==> src/rtl/i2s_pkg.sv <==
// Shared types and default sizes for the I2S deserializer.
package i2s_pkg;

  localparam int SAMPLE_W_DEF    = 14;
  localparam int MAX_BITS_DEF    = 32;
  localparam int LOSS_CYCLES_DEF = 1024;

  typedef enum logic {
    CH_LEFT  = 1'b0,
    CH_RIGHT = 1'b1
  } channel_t;

  typedef enum logic [1:0] {
    ST_IDLE = 2'd0,
    ST_SEEK = 2'd1,
    ST_RUN  = 2'd2
  } align_state_t;

endpackage

==> src/rtl/i2s_sync_edge.sv <==
// Two-flop synchroniser plus history flop; gives the synced level and a
// one-cycle rising-edge pulse, all with the same delay.
module i2s_sync_edge (
  input  logic clk,
  input  logic rst,
  input  logic async_in,
  output logic level,
  output logic rise
);

  logic stage1;
  logic stage2;
  logic hist;

  always_ff @(posedge clk) begin
    if (rst) begin
      stage1 <= 1'b0;
      stage2 <= 1'b0;
      hist   <= 1'b0;
    end else begin
      stage1 <= async_in;
      stage2 <= stage1;
      hist   <= stage2;
    end
  end

  assign level = stage2;
  assign rise  = stage2 & ~hist;

endmodule

==> src/rtl/i2s_deserializer.sv <==
// I2S receiver: oversamples BCK/WS/DATA, deserialises MSB-first words into
// left-aligned stereo pairs with a one-cycle valid strobe.
// Optional stream-loss watchdog enabled with `define I2S_LOSS_DETECT_EN.
//
// state   | meaning
// --------+-------------------------------------------------------------
// ST_IDLE | no BCK edge seen since reset/loss; le_prev not yet meaningful
// ST_SEEK | waiting for the first WS transition; words are discarded
// ST_RUN  | aligned; every WS transition closes a word for output
module i2s_deserializer
  import i2s_pkg::*;
#(
  parameter int SAMPLE_W    = SAMPLE_W_DEF,
  parameter int MAX_BITS    = MAX_BITS_DEF,
  parameter int LOSS_CYCLES = LOSS_CYCLES_DEF
) (
  input  logic                in_clk,
  input  logic                in_rst,
  input  logic                in_bck,
  input  logic                in_le,
  input  logic                in_data,
  output logic [SAMPLE_W-1:0] out_left,
  output logic [SAMPLE_W-1:0] out_right,
  output logic                out_valid,
  output logic                out_lost
);

  localparam int CNT_W = $clog2(MAX_BITS + 1);

  logic bck_rise;
  logic le_s;
  logic data_s;
  logic unused_bck_level;
  logic unused_le_rise;
  logic unused_data_rise;

  i2s_sync_edge u_sync_bck (
    .clk      (in_clk),
    .rst      (in_rst),
    .async_in (in_bck),
    .level    (unused_bck_level),
    .rise     (bck_rise)
  );

  i2s_sync_edge u_sync_le (
    .clk      (in_clk),
    .rst      (in_rst),
    .async_in (in_le),
    .level    (le_s),
    .rise     (unused_le_rise)
  );

  i2s_sync_edge u_sync_data (
    .clk      (in_clk),
    .rst      (in_rst),
    .async_in (in_data),
    .level    (data_s),
    .rise     (unused_data_rise)
  );

  align_state_t        state;
  align_state_t        state_next;
  logic                le_prev;
  logic                ws_change;
  logic                close_en;
  logic                drop_align;
  logic [CNT_W-1:0]    bit_cnt;
  logic [SAMPLE_W-1:0] word_reg;
  logic [SAMPLE_W-1:0] word_cur;
  logic [SAMPLE_W-1:0] close_word;
  logic [SAMPLE_W-1:0] left_hold;
  logic                close_vld;
  channel_t            close_ch;
  logic                left_ok;

  assign ws_change = (le_s != le_prev);

  always_ff @(posedge in_clk) begin
    if (in_rst) state <= ST_IDLE;
    else        state <= state_next;
  end

  always_comb begin
    state_next = state;
    case (state)
      ST_IDLE: if (bck_rise) state_next = ST_SEEK;
      ST_SEEK: if (bck_rise && ws_change) state_next = ST_RUN;
      ST_RUN:  state_next = ST_RUN;
      default: state_next = ST_IDLE;
    endcase
    if (drop_align) state_next = ST_IDLE;
  end

  always_comb begin
    close_en = (state == ST_RUN) && bck_rise && ws_change;
  end

  // Word including the bit on the current edge; a fresh word starts from zero
  // so short words come out zero-padded.
  always_comb begin
    word_cur = (bit_cnt == '0) ? '0 : word_reg;
    for (int i = 0; i < SAMPLE_W; i++) begin
      if (bit_cnt == CNT_W'(i)) word_cur[SAMPLE_W-1-i] = data_s;
    end
  end

  always_ff @(posedge in_clk) begin
    if (in_rst) begin
      le_prev    <= 1'b0;
      bit_cnt    <= '0;
      word_reg   <= '0;
      close_vld  <= 1'b0;
      close_ch   <= CH_LEFT;
      close_word <= '0;
      left_hold  <= '0;
      left_ok    <= 1'b0;
      out_left   <= '0;
      out_right  <= '0;
      out_valid  <= 1'b0;
    end else begin
      close_vld <= close_en;
      out_valid <= 1'b0;
      if (bck_rise) begin
        le_prev <= le_s;
        if (ws_change) begin
          bit_cnt    <= '0;
          close_ch   <= channel_t'(le_prev);
          close_word <= word_cur;
        end else begin
          word_reg <= word_cur;
          if (bit_cnt != CNT_W'(MAX_BITS)) bit_cnt <= bit_cnt + CNT_W'(1);
        end
      end
      if (close_vld) begin
        if (close_ch == CH_LEFT) begin
          left_hold <= close_word;
          left_ok   <= 1'b1;
        end else if (left_ok) begin
          out_left  <= left_hold;
          out_right <= close_word;
          out_valid <= 1'b1;
          left_ok   <= 1'b0;
        end
      end
      // Loss mutes the outputs and discards any half-built pair.
      if (drop_align) begin
        out_left  <= '0;
        out_right <= '0;
        out_valid <= 1'b0;
        left_ok   <= 1'b0;
        close_vld <= 1'b0;
      end
    end
  end

`ifdef I2S_LOSS_DETECT_EN
  localparam int WD_W = $clog2(LOSS_CYCLES + 1);

  logic [WD_W-1:0] wd_cnt;

  always_ff @(posedge in_clk) begin
    if (in_rst) begin
      wd_cnt   <= '0;
      out_lost <= 1'b0;
    end else if (bck_rise) begin
      wd_cnt   <= '0;
      out_lost <= 1'b0;
    end else if (wd_cnt != WD_W'(LOSS_CYCLES)) begin
      wd_cnt <= wd_cnt + WD_W'(1);
      if (wd_cnt == WD_W'(LOSS_CYCLES - 1)) out_lost <= 1'b1;
    end
  end

  assign drop_align = out_lost;
`else
  assign out_lost   = 1'b0;
  assign drop_align = 1'b0;
`endif

endmodule

==> config.mk <==
export PLATFORM = asap7
export DESIGN_NAME = i2s_deserializer
export DESIGN_NICKNAME = d
export VERILOG_FILES = /design/src/rtl/i2s_pkg.sv /design/src/rtl/i2s_sync_edge.sv /design/src/rtl/i2s_deserializer.sv
export SDC_FILE = /design/constraint.sdc
export NUM_CORES = 1
export LEC_CHECK = 0
export BUFFER_PORTS_ARGS = -buffer_cell BUFx2_ASAP7_75t_R
export CORE_MARGIN = 1
export CORE_UTILIZATION = 54
export CORNER = BC
export CTS_CLUSTER_DIAMETER = 40
export CTS_CLUSTER_SIZE = 25
export DETAILED_ROUTE_END_ITERATION = 10
export GPL_ROUTABILITY_DRIVEN = 0
export PLACE_DENSITY_LB_ADDON = 0.05
export SYNTH_ARGS = -nofsm -noshare
export SYNTH_HDL_FRONTEND = slang
export SYNTH_SLANG_ARGS = --single-unit
==> constraint.sdc <==
# times in ps, capacitances in fF
create_clock -name in_clk -period 150 [get_ports in_clk]
set_input_delay 15 -clock in_clk [delete_from_list [all_inputs] [get_ports in_clk]]
set_output_delay 15 -clock in_clk [all_outputs]
set_load 3 [all_outputs]
==> impl_summary.txt, run 1 <==
----------------------------------------------------
[Timing]
  Final Slew Violations ... 0
  Final period util ... 112%
  Post-route worst hold slack ... 7.91 ps
  Worst-Margin Slew ... 54.6 ps
  Achievable frequency ... 5930 MHz
  Final Hold Violating Endpoints ... 0
  Max-Slew Margin vs Limit ... 82.9%
  Setup violators final ... 37
  Unrepaired setup endpoints after global routing ... yes
  Total negative setup slack ... -465 ps
  Post-layout min period ... 169 ps
  Worst setup margin ... -18.5 ps
  Setup Skew ... 4.92 ps

[Yosys]
  Cell count after synthesis ... 446
  Fraction of the yosys area taken by sequential cells ... 43.7%
  Main area contributors after synthesis ... DFFHQNx1 (44%), OA211x2 (10%), NAND2x1 (9.0%)
  Number of distinct library cells after synthesis ... 33
  Portion of synthesized cell area occupied by the leading cell type ... 43.7%
  Register bit count reported by yosys ... 90
  YS warnings ... 1
  Compound-gate portion of the synthesized area ... 22.1%
  Dominant combinational cell family by area after synthesis ... simple AND/OR/NAND/NOR gates
  Synthesized-area fraction occupied by xor and xnor cells ... 0.559%
  Top cell type by total area after synthesis ... DFFHQNx1
  Syn_nets ... 451
  Mean area per synthesized cell ... 0.135 um2
  Synthesized-area fraction occupied by adder cells ... 0%
  Simple-gate portion of the synthesized area ... 23.7%
  Area of the mapped netlist ... 60.0 um2

[Detailed routing]
  DRC marker count from the first detailed-route iteration ... 89
  Post-Route WL ... 1120 um
  DR pass1 iterations ... 4
  Per-cell via count in the routed design ... 6.68
  Average wire per cell in the routed design ... 1.82 um
  Remaining design rule violation count ... 0
  Final antenna-violating net count ... 0
  Via count ... 4,130

[Setup path]
  Worst setup path class ... flip-flop to flip-flop
  Top fanout value on the critical path ... 9
  Crit path required time ... 192 ps
  Crit. End Element ... flip-flop
  Arrival time reported for the critical path endpoint ... 211 ps
  Sort of element at the start of the critical path ... flip-flop

[Job]
  # Max-Cap Violations ... 0

[Power and ir drop]
  Post-layout power ... 1680 uW
  Internal power of the cells ... 1260 uW
  Fraction of power consumed by the clock network ... 38.2%
  Part of the power in registers ... 54.8%
  Worst supply voltage drop on vdd ... 12.3 mV
  Share of power burned in combinational logic ... 6.9%
  Areal power density over the cells ... 23,200 nW/um2
  Leakage ... 0.0532 uW
  Switching Power ... 421 uW
  Switch share ... 25.0%

[Layout]
  Net count of the finished layout ... 542
  Post-route cell area ... 72.6 um2
  Commonest cells after routing, fill and taps aside ... DFFHQNx1 (87), INVx1 (58), NAND2x1 (58)
  Number of fill cells ... 579
  Diodes inserted ... 0
  Layout cell share with drive strength beyond 1 ... 43.0%
  Area overhead of the layout relative to synthesis ... 21.0%
  Most common cell after layout, fill and taps aside ... DFFHQNx1

[Die]
  Width of the die ... 12.5 um
  Core area ... 107 um2
  Row cnt ... 38
  Ports ... 35
  Die span in y ... 12.5 um
  Starting utilization of the core area ... 55.8%
  Die ar. ... 157 um2

[GRT]
  Pin count of the biggest net entering global routing ... 36
  Overall global routing resource usage ... 8.72%
  Gr ovfl total ... 0
  Wire length of the first global-routing pass ... 1800 um
  Number of global-route vias before repair ... 3,942

[Clocking]
  Total CTS buffers ... 9
  Clock tree from TritonCTS ... built
  TritonCTS sink count ... 90
  Root buffer cell ... BUFx2
  Clock edge transition at the registers on the reported setup and hold paths ... 35 ps
  Number of H-tree levels ... 3
  Clk Latency, worst-skew pair ... 51 ps
  Clock tree buffer depth ... 2

[Outcome]
  Outcome ... finished, violations left
  Failing checks ... setup timing

[Placed design]
  HPWL after detailed placement ... 781 um
  Placed Instance Area ... 67.4 um2
  Count of port buffers added during placement ... 33

[Min path]
  Class of the worst hold path ... input pin to flip-flop

----------------------------------------------------
==> final timing paths <==
kind | depth (start not counted) | end | startpoint | slack [ps]
worst max-delay path | 5 | bit_cnt[5] | le_prev | -19
worst min-delay path | 5 | u_sync_bck.stage1 | in_bck | 8
worst max register to register | 5 | bit_cnt[5] | le_prev | -19
worst min register to register | 1 | u_sync_bck.level | u_sync_bck.stage1 | 34
==> routing by layer <==
metal	vias to the layer above	global-route usage [%]	wire, um
M5	0	3.27	31
M4	30	2.13	78
M7	-	0	0
M6	0	0	0
M2	2205	19.1	450
M1	1699	-	-
M3	196	18.0	562
==> layout make-up <==
type | instances | area [um2] | share of cell area (%)
Clock buffer | 12 | 1.60 | 2.21
Clock inverter | 4 | 0.656 | 0.904
Inverter | 60 | 2.65 | 3.66
Multi-Input combinational cell | 261 | 28.8 | 39.7
Sequential cell | 90 | 26.3 | 36.2
Tap cell | 76 | 2.22 | 3.05
Tie cell | 1 | 0.0437 | 0.0603
Timing Repair Buffer | 114 | 10.3 | 14.2
==> per-stage QoR <==
step	util [%]	setup WS, ps	std cells
after detailed placement	62.7	-17.5	575
final	67.5	-18.5	618
after floorplan	-	-16.0	446
after CTS	66.7	-16.5	611
after global placement	62.7	-17.9	575
after global routing	67.5	-22.9	618
==> worst max-delay path: stages, from the launching register on <==
cell	delay [ps]
DFFHQNx1	52
XNOR2x1	23
AND3x1	22
BUFx6f	16
AND5x1	28
OA21x2	17
==> synth_stat cells <==
master    number
DFFHQNx1      90
NAND2x1       62
INVx1         59
OA211x2       53
BUFx2         18
AO21x1        17
AND3x1        14
NOR2x1        14
AOI21x1       13
AND2x2        12
AND5x1         8
BUFx3          8
OR3x1          8
OR4x1          8
BUFx6f         7
OA31x2         7
AND4x1         6
AOI211x1       6
NOR3x1         6
OA21x2         5
OAI21x1        5
OR2x2          4
OR5x1          4
AO32x1         2
BUFx4f         2
AND2x4         1
AOI22x1        1
INVx2          1
NAND2x2        1
OR2x6          1
TIELOx1        1
XNOR2x1        1
XOR2x2         1
==> what timing repair did <==
item / 4_1_cts / 5_1_grt
setup buffers: 8 / 4
cloned: 1 / 3
pin swaps: 16 / 8
setup endpoints to repair: 35 / 44
resized for setup: 11 / 8
endpoints found under the hold margin: 18 / 0
hold buffers: 11 / 0
==> cell families (layout without fill, tap and decap cells) <==
family                 Yosys count  after routing
AND/OR/NAND/NOR                149            150
buffers and inverters           95            190
other                            1              1
AO/OA/AOI/OAI                  109            109
flip-flops                      90             90
XOR/XNOR                         2              2
==> power groups by stage <==
stage / Clock, uW / Sequential [uW] / Combinational [uW]
after detailed placement: 0 / 958 / 102
after global placement: 0 / 958 / 101
after floorplan: 0 / 957 / 83.0
after global routing: 673 / 924 / 122
final: 643 / 923 / 117
after CTS: 645 / 923 / 113
(Power assumes the default switching activity.)
==> run 2, diff against run 1 <==
--- a/config.mk
+++ b/config.mk
@@ -13,6 +13,7 @@
 export CTS_CLUSTER_SIZE = 25
 export DETAILED_ROUTE_END_ITERATION = 10
 export GPL_ROUTABILITY_DRIVEN = 0
+export GPL_TIMING_DRIVEN = 0
 export PLACE_DENSITY_LB_ADDON = 0.05
 export SYNTH_ARGS = -nofsm -noshare
 export SYNTH_HDL_FRONTEND = slang
==> run 2 against run 1 <==
  * The flow still finishes with violations (setup timing)
  * Register-to-register slack got worse by 4 ps
  * Routed wire length rose by 7.6%
  * Design area barely moved
  * Sequential share of layout area barely moved
  * Utilization rose by 0.054 points
  * Non-clock buffer count fell by 1
  * Via count rose by 4.1%
  * Combinational power rose by 7%
  * Flip-flop and latch count did not move
  * Power fell by 9.1%
  * Clock skew fell by 0.38 ps
  * Critical endpoint is now bit_cnt[4]
  * Largest power group unchanged
  * Highest routed layer unchanged
==> impl_summary.txt, run 2 (synthesized netlist as in run 1, its figures left out) <==
----------------------------------------------------
[Outcome]
  Outcome ... finished, violations left
  Failing checks ... setup timing

[GRT]
  Wire length of the first global-routing pass ... 1940 um
  Overall global routing resource usage ... 9.54%
  Pin count of the biggest net entering global routing ... 15
  Number of global-route vias before repair ... 4,027
  Gr ovfl total ... 0

[Timing]
  Final Slew Violations ... 0
  Setup violators final ... 35
  Final Hold Violating Endpoints ... 0
  Unrepaired setup endpoints after global routing ... yes
  Post-route worst hold slack ... 6.36 ps
  Post-layout min period ... 172 ps
  Worst setup margin ... -22.2 ps
  Worst-Margin Slew ... 45.0 ps
  Final period util ... 115%
  Setup Skew ... 4.54 ps
  Achievable frequency ... 5810 MHz
  Max-Slew Margin vs Limit ... 85.9%

[Die]
  Core area ... 107 um2
  Width of the die ... 12.5 um
  Starting utilization of the core area ... 55.8%
  Ports ... 35
  Die ar. ... 157 um2
  Row cnt ... 38
  Die span in y ... 12.5 um

[Setup path]
  Number of cells on the worst reg-to-reg path ... 5
  Cell with the largest stage delay on the worst path ... DFFHQNx1
  Delay contributed by the slowest stage of the critical path ... 51 ps
  Crit path from ... u_sync_le.level
  Setup slack, reg-to-reg ... -22 ps
  Buffer and inverter count on the worst path ... 1
  Crit path required time ... 188 ps
  Capture instance of the worst register-to-register path ... bit_cnt[4]
  Crit. path cell count ... 5
  Top fanout value on the critical path ... 5
  Launch instance of the worst register-to-register path ... u_sync_le.level
  Family with the most delay on the worst path ... simple AND/OR/NAND/NOR gates
  Sort of element at the start of the critical path ... flip-flop
  Arrival time reported for the critical path endpoint ... 211 ps
  Cells traversed along the worst timing path ... XOR2x2 -> OR3x2 -> BUFx6f -> OR4x1 -> AOI21x1
  Worst setup path class ... flip-flop to flip-flop
  Crit. End Element ... flip-flop

[Power and ir drop]
  Internal power of the cells ... 1140 uW
  Switching Power ... 393 uW
  Fraction of power consumed by the clock network ... 31.6%
  Areal power density over the cells ... 21,100 nW/um2
  Leakage ... 0.0528 uW
  Part of the power in registers ... 60.2%
  Share of power burned in combinational logic ... 8.1%
  Post-layout power ... 1530 uW
  Worst supply voltage drop on vdd ... 9.53 mV
  Switch share ... 25.7%

[Job]
  # Max-Cap Violations ... 0

[Detailed routing]
  Via count ... 4,300
  Final antenna-violating net count ... 0
  DR pass1 iterations ... 3
  DRC marker count from the first detailed-route iteration ... 135
  Remaining design rule violation count ... 0
  Post-Route WL ... 1210 um
  Average wire per cell in the routed design ... 1.96 um
  Per-cell via count in the routed design ... 6.99

[Min path]
  Min-Delay Startpoint ... in_rst
  Min-Delay Path Depth ... 4
  End point of the most critical hold path ... close_word[12]
  Class of the worst hold path ... input pin to flip-flop

[Placed design]
  HPWL after detailed placement ... 827 um
  Placed Instance Area ... 65.4 um2
  Count of port buffers added during placement ... 32
  DP Worst Slack ... -27.2 ps

[Layout]
  Diodes inserted ... 0
  Most common cell after layout, fill and taps aside ... DFFHQNx1
  Commonest cells after routing, fill and taps aside ... DFFHQNx1 (88), BUFx2 (68), NAND2x1 (59)
  Layout cell share with drive strength beyond 1 ... 44.0%
  Area overhead of the layout relative to synthesis ... 21.1%
  Net count of the finished layout ... 540
  Post-route cell area ... 72.6 um2
  Post-route core utilization ... 67.6%

[Clocking]
  Total CTS buffers ... 9
  Clock edge transition at the registers on the reported setup and hold paths ... 32 ps
  Number of H-tree levels ... 3
  Clk Latency, worst-skew pair ... 50 ps
  Clock tree buffer depth ... 2
  TritonCTS sink count ... 90
  Root buffer cell ... BUFx2
  Clock tree from TritonCTS ... built

----------------------------------------------------
[run 2: worst max-delay path by stage]
stage | end | slack (ps)
after floorplan | close_word[7] | -16
after global placement | close_word[8] | -25
after detailed placement | word_reg[13] | -27
after CTS | bit_cnt[4] | -20
after global routing | bit_cnt[4] | -25
final | bit_cnt[4] | -22
[run 2: through the flow]
stage                     setup TNS (ps)  instances
after floorplan                     -336        446
after global placement              -774        554
after detailed placement            -825        554
after CTS                           -475        609
after global routing                -679        615
final                               -554        615
[run 2: power groups by stage]
stage / logic (uW) / registers [uW] / clock network (uW)
6_report: 125 / 922 / 484
5_1_grt: 129 / 923 / 521
4_1_cts: 119 / 921 / 487
3_5_place_dp: 96.3 / 958 / 0
3_3_place_gp: 95.6 / 958 / 0
2_1_floorplan: 83.0 / 957 / 0
[run 2: tightest hold or removal path: stages]
cell and delay, ps:
BUFx2 10, BUFx3 13, BUFx2 22, AOI211x1 9
[run 2: layer usage]
metal  routed length [um]  track usage (%)
M5                     28             3.04
M4                     95             2.21
M7                      0                0
M2                    482             21.9
M6                      0                0
M3                    601             19.4
[run 2: layout make-up]
type                            count  area [um2]
Fill cell                         592        34.8
Clock inverter                      3       0.277
Inverter                           60        2.68
Buffer                             35        3.99
Sequential cell                    90        26.3
Clock buffer                       12        1.08
Timing Repair Buffer               78        6.52
Multi-Input combinational cell    260        29.6
Tie cell                            1      0.0437
Tap cell                           76        2.22
[run 2: repair_timing]
action,CTS,global route
gates cloned,4,1
resized for setup,28,12
setup buffers,25,6
endpoints found under the setup margin,69,58
pin swaps,17,14
hold endpoints to repair,12,0
hold buffers,11,0
==> run 3, diff against run 2 <==
--- a/config.mk
+++ b/config.mk
@@ -10,7 +10,6 @@
 export CORE_UTILIZATION = 54
 export CORNER = BC
 export CTS_CLUSTER_DIAMETER = 40
-export CTS_CLUSTER_SIZE = 25
 export DETAILED_ROUTE_END_ITERATION = 10
 export GPL_ROUTABILITY_DRIVEN = 0
 export GPL_TIMING_DRIVEN = 0
@@ -18,3 +17,4 @@
 export SYNTH_ARGS = -nofsm -noshare
 export SYNTH_HDL_FRONTEND = slang
 export SYNTH_SLANG_ARGS = --single-unit
+export TNS_END_PERCENT = 50
==> run 3 against run 2 <==
  * The run still ends with setup timing unresolved
  * Critical path depth did not move
  * Die area did not move
  * First-iteration DRC count fell by 5.2%
  * Maximum frequency fell by 0.62%
  * Critical path type unchanged
  * Largest power group unchanged
==> impl_summary.txt, run 3 (synthesized netlist as in run 1, its figures left out) <==
----------------------------------------------------
[Clocking]
  Clock tree buffer depth ... 2
  Total CTS buffers ... 9
  Clk Latency, worst-skew pair ... 51 ps
  Clock tree from TritonCTS ... built
  TritonCTS sink count ... 90
  Clock edge transition at the registers on the reported setup and hold paths ... 34 ps
  Number of H-tree levels ... 3
  Root buffer cell ... BUFx2

[Die]
  Core area ... 107 um2
  Starting utilization of the core area ... 55.8%
  Die ar. ... 157 um2
  Die span in y ... 12.5 um
  Ports ... 35
  Width of the die ... 12.5 um
  Row cnt ... 38

[Timing]
  Setup violators final ... 38
  Final Hold Violating Endpoints ... 0
  Final period util ... 115%
  Achievable frequency ... 5770 MHz
  Setup Skew ... 5.02 ps
  Max-Slew Margin vs Limit ... 86.1%
  Worst setup margin ... -23.2 ps
  Worst-Margin Slew ... 44.5 ps
  Final Slew Violations ... 0
  Total negative setup slack ... -618 ps
  Unrepaired setup endpoints after global routing ... yes
  Post-layout min period ... 173 ps
  Post-route worst hold slack ... 8.83 ps

[Power and ir drop]
  Leakage ... 0.0528 uW
  Worst supply voltage drop on vdd ... 9.93 mV
  Areal power density over the cells ... 23,000 nW/um2
  Post-layout power ... 1670 uW

[Setup path]
  Sort of element at the start of the critical path ... flip-flop
  Worst setup path class ... flip-flop to flip-flop
  Launch instance of the worst register-to-register path ... u_sync_le.level
  Capture instance of the worst register-to-register path ... state[1]
  Setup slack, reg-to-reg ... -23 ps
  Arrival time reported for the critical path endpoint ... 212 ps
  Crit. End Element ... flip-flop
  Crit path required time ... 189 ps
  Number of cells on the worst reg-to-reg path ... 5
  Top fanout value on the critical path ... 5

[Detailed routing]
  DRC marker count from the first detailed-route iteration ... 128
  Per-cell via count in the routed design ... 6.88
  Final antenna-violating net count ... 0
  Average wire per cell in the routed design ... 1.94 um
  DR pass1 iterations ... 4
  Post-Route WL ... 1190 um
  Via count ... 4,210
  Remaining design rule violation count ... 0

[Placed design]
  Cells after DPL ... 554
  HPWL after detailed placement ... 804 um
  Count of port buffers added during placement ... 32

[Min path]
  Class of the worst hold path ... input pin to flip-flop
  End point of the most critical hold path ... u_sync_data.stage1
  Min-Delay Startpoint ... in_data
  Min-Delay Path Depth ... 5

[Job]
  # Max-Cap Violations ... 0

[Layout]
  Area overhead of the layout relative to synthesis ... 21.1%
  Post-route core utilization ... 67.6%
  Count of non-filler cells in the finished layout ... 612
  Most common cell after layout, fill and taps aside ... DFFHQNx1
  Layout cell share with drive strength beyond 1 ... 43.3%
  Net count of the finished layout ... 536
  Number of fill cells ... 567
  Commonest cells after routing, fill and taps aside ... DFFHQNx1 (87), BUFx2 (67), NAND2x1 (60)
  Diodes inserted ... 0

[GRT]
  Number of global-route vias before repair ... 3,805
  Pin count of the biggest net entering global routing ... 16
  Gr ovfl total ... 0
  Wire length of the first global-routing pass ... 1880 um
  Overall global routing resource usage ... 9.15%

[Outcome]
  Outcome ... finished, violations left
  Failing checks ... setup timing

----------------------------------------------------
## run 3: cell count changes in the layout (fill, tap and decap cells not counted), sizes merged
cell,before,now
BUF,125,122
## run 3: final cells by class
type	count	area, um2	area share [%]
clock buffer	13	1.68	2.31
clock inverter	3	0.292	0.401
sequential	90	26.3	36.2
tie	1	0.0437	0.0602
timing repair buffer	74	6.23	8.57
tap	76	2.22	3.05
buffer	35	4.11	5.66
inverter	60	2.68	3.69
multi-input combinational	260	29.1	40.1
## run 3: worst max-delay path by stage
stage / startpoint / depth (start not counted) / end
5_1_grt: u_sync_le.level / 5 / bit_cnt[4]
4_1_cts: u_sync_le.level / 5 / bit_cnt[4]
3_5_place_dp: u_sync_bck.level / 5 / bit_cnt[5]
2_1_floorplan: le_prev / 5 / close_word[7]
3_3_place_gp: le_prev / 5 / close_word[8]
6_report: u_sync_le.level / 5 / state[1]
## run 3: through the flow
stage	setup slack, ps	area, um2
2_1_floorplan	-16.0	60.7
3_3_place_gp	-26.0	65.3
3_5_place_dp	-27.1	65.3
4_1_cts	-22.9	70.2
5_1_grt	-27.7	72.7
6_report	-23.2	72.7
## run 3: what timing repair did
action / 4_1_cts / 5_1_grt
setup buffers: 10 / 14
hold buffers: 12 / 0
gates resized for setup: 25 / 21
pin swaps: 10 / 5
gates cloned: 4 / 2
endpoints found under the hold margin: 9 / 0
setup endpoints to repair: 71 / 70
## run 3: critical path, stage by stage, from the launching register on
cell,delay [ps]
DFFHQNx1,51
XNOR2x1,24
OR3x2,36
BUFx6f,19
OR3x1,21
AOI21x1,8
## run 3: per-layer routing
metal / GRT usage [%] / vias up / routed length [um]
M6: 0 / 0 / 0
M4: 2.43 / 32 / 91
M1: - / 1684 / -
M3: 17.8 / 226 / 577
M7: 0 / - / 0
M2: 22.0 / 2268 / 494
M5: 2.43 / 0 / 23
## run 3: power by group
| group | switching, uW | total [uW] | leakage (uW) | internal [uW] |
|---|---|---|---|---|
| registers | 10.0 | 923 | 0.0149 | 913 |
| logic | 65.0 | 123 | 0.0363 | 58.2 |
| clock network | 332 | 625 | 0.00162 | 293 |
| total | 407 | 1670 | 0.0528 | 1260 |
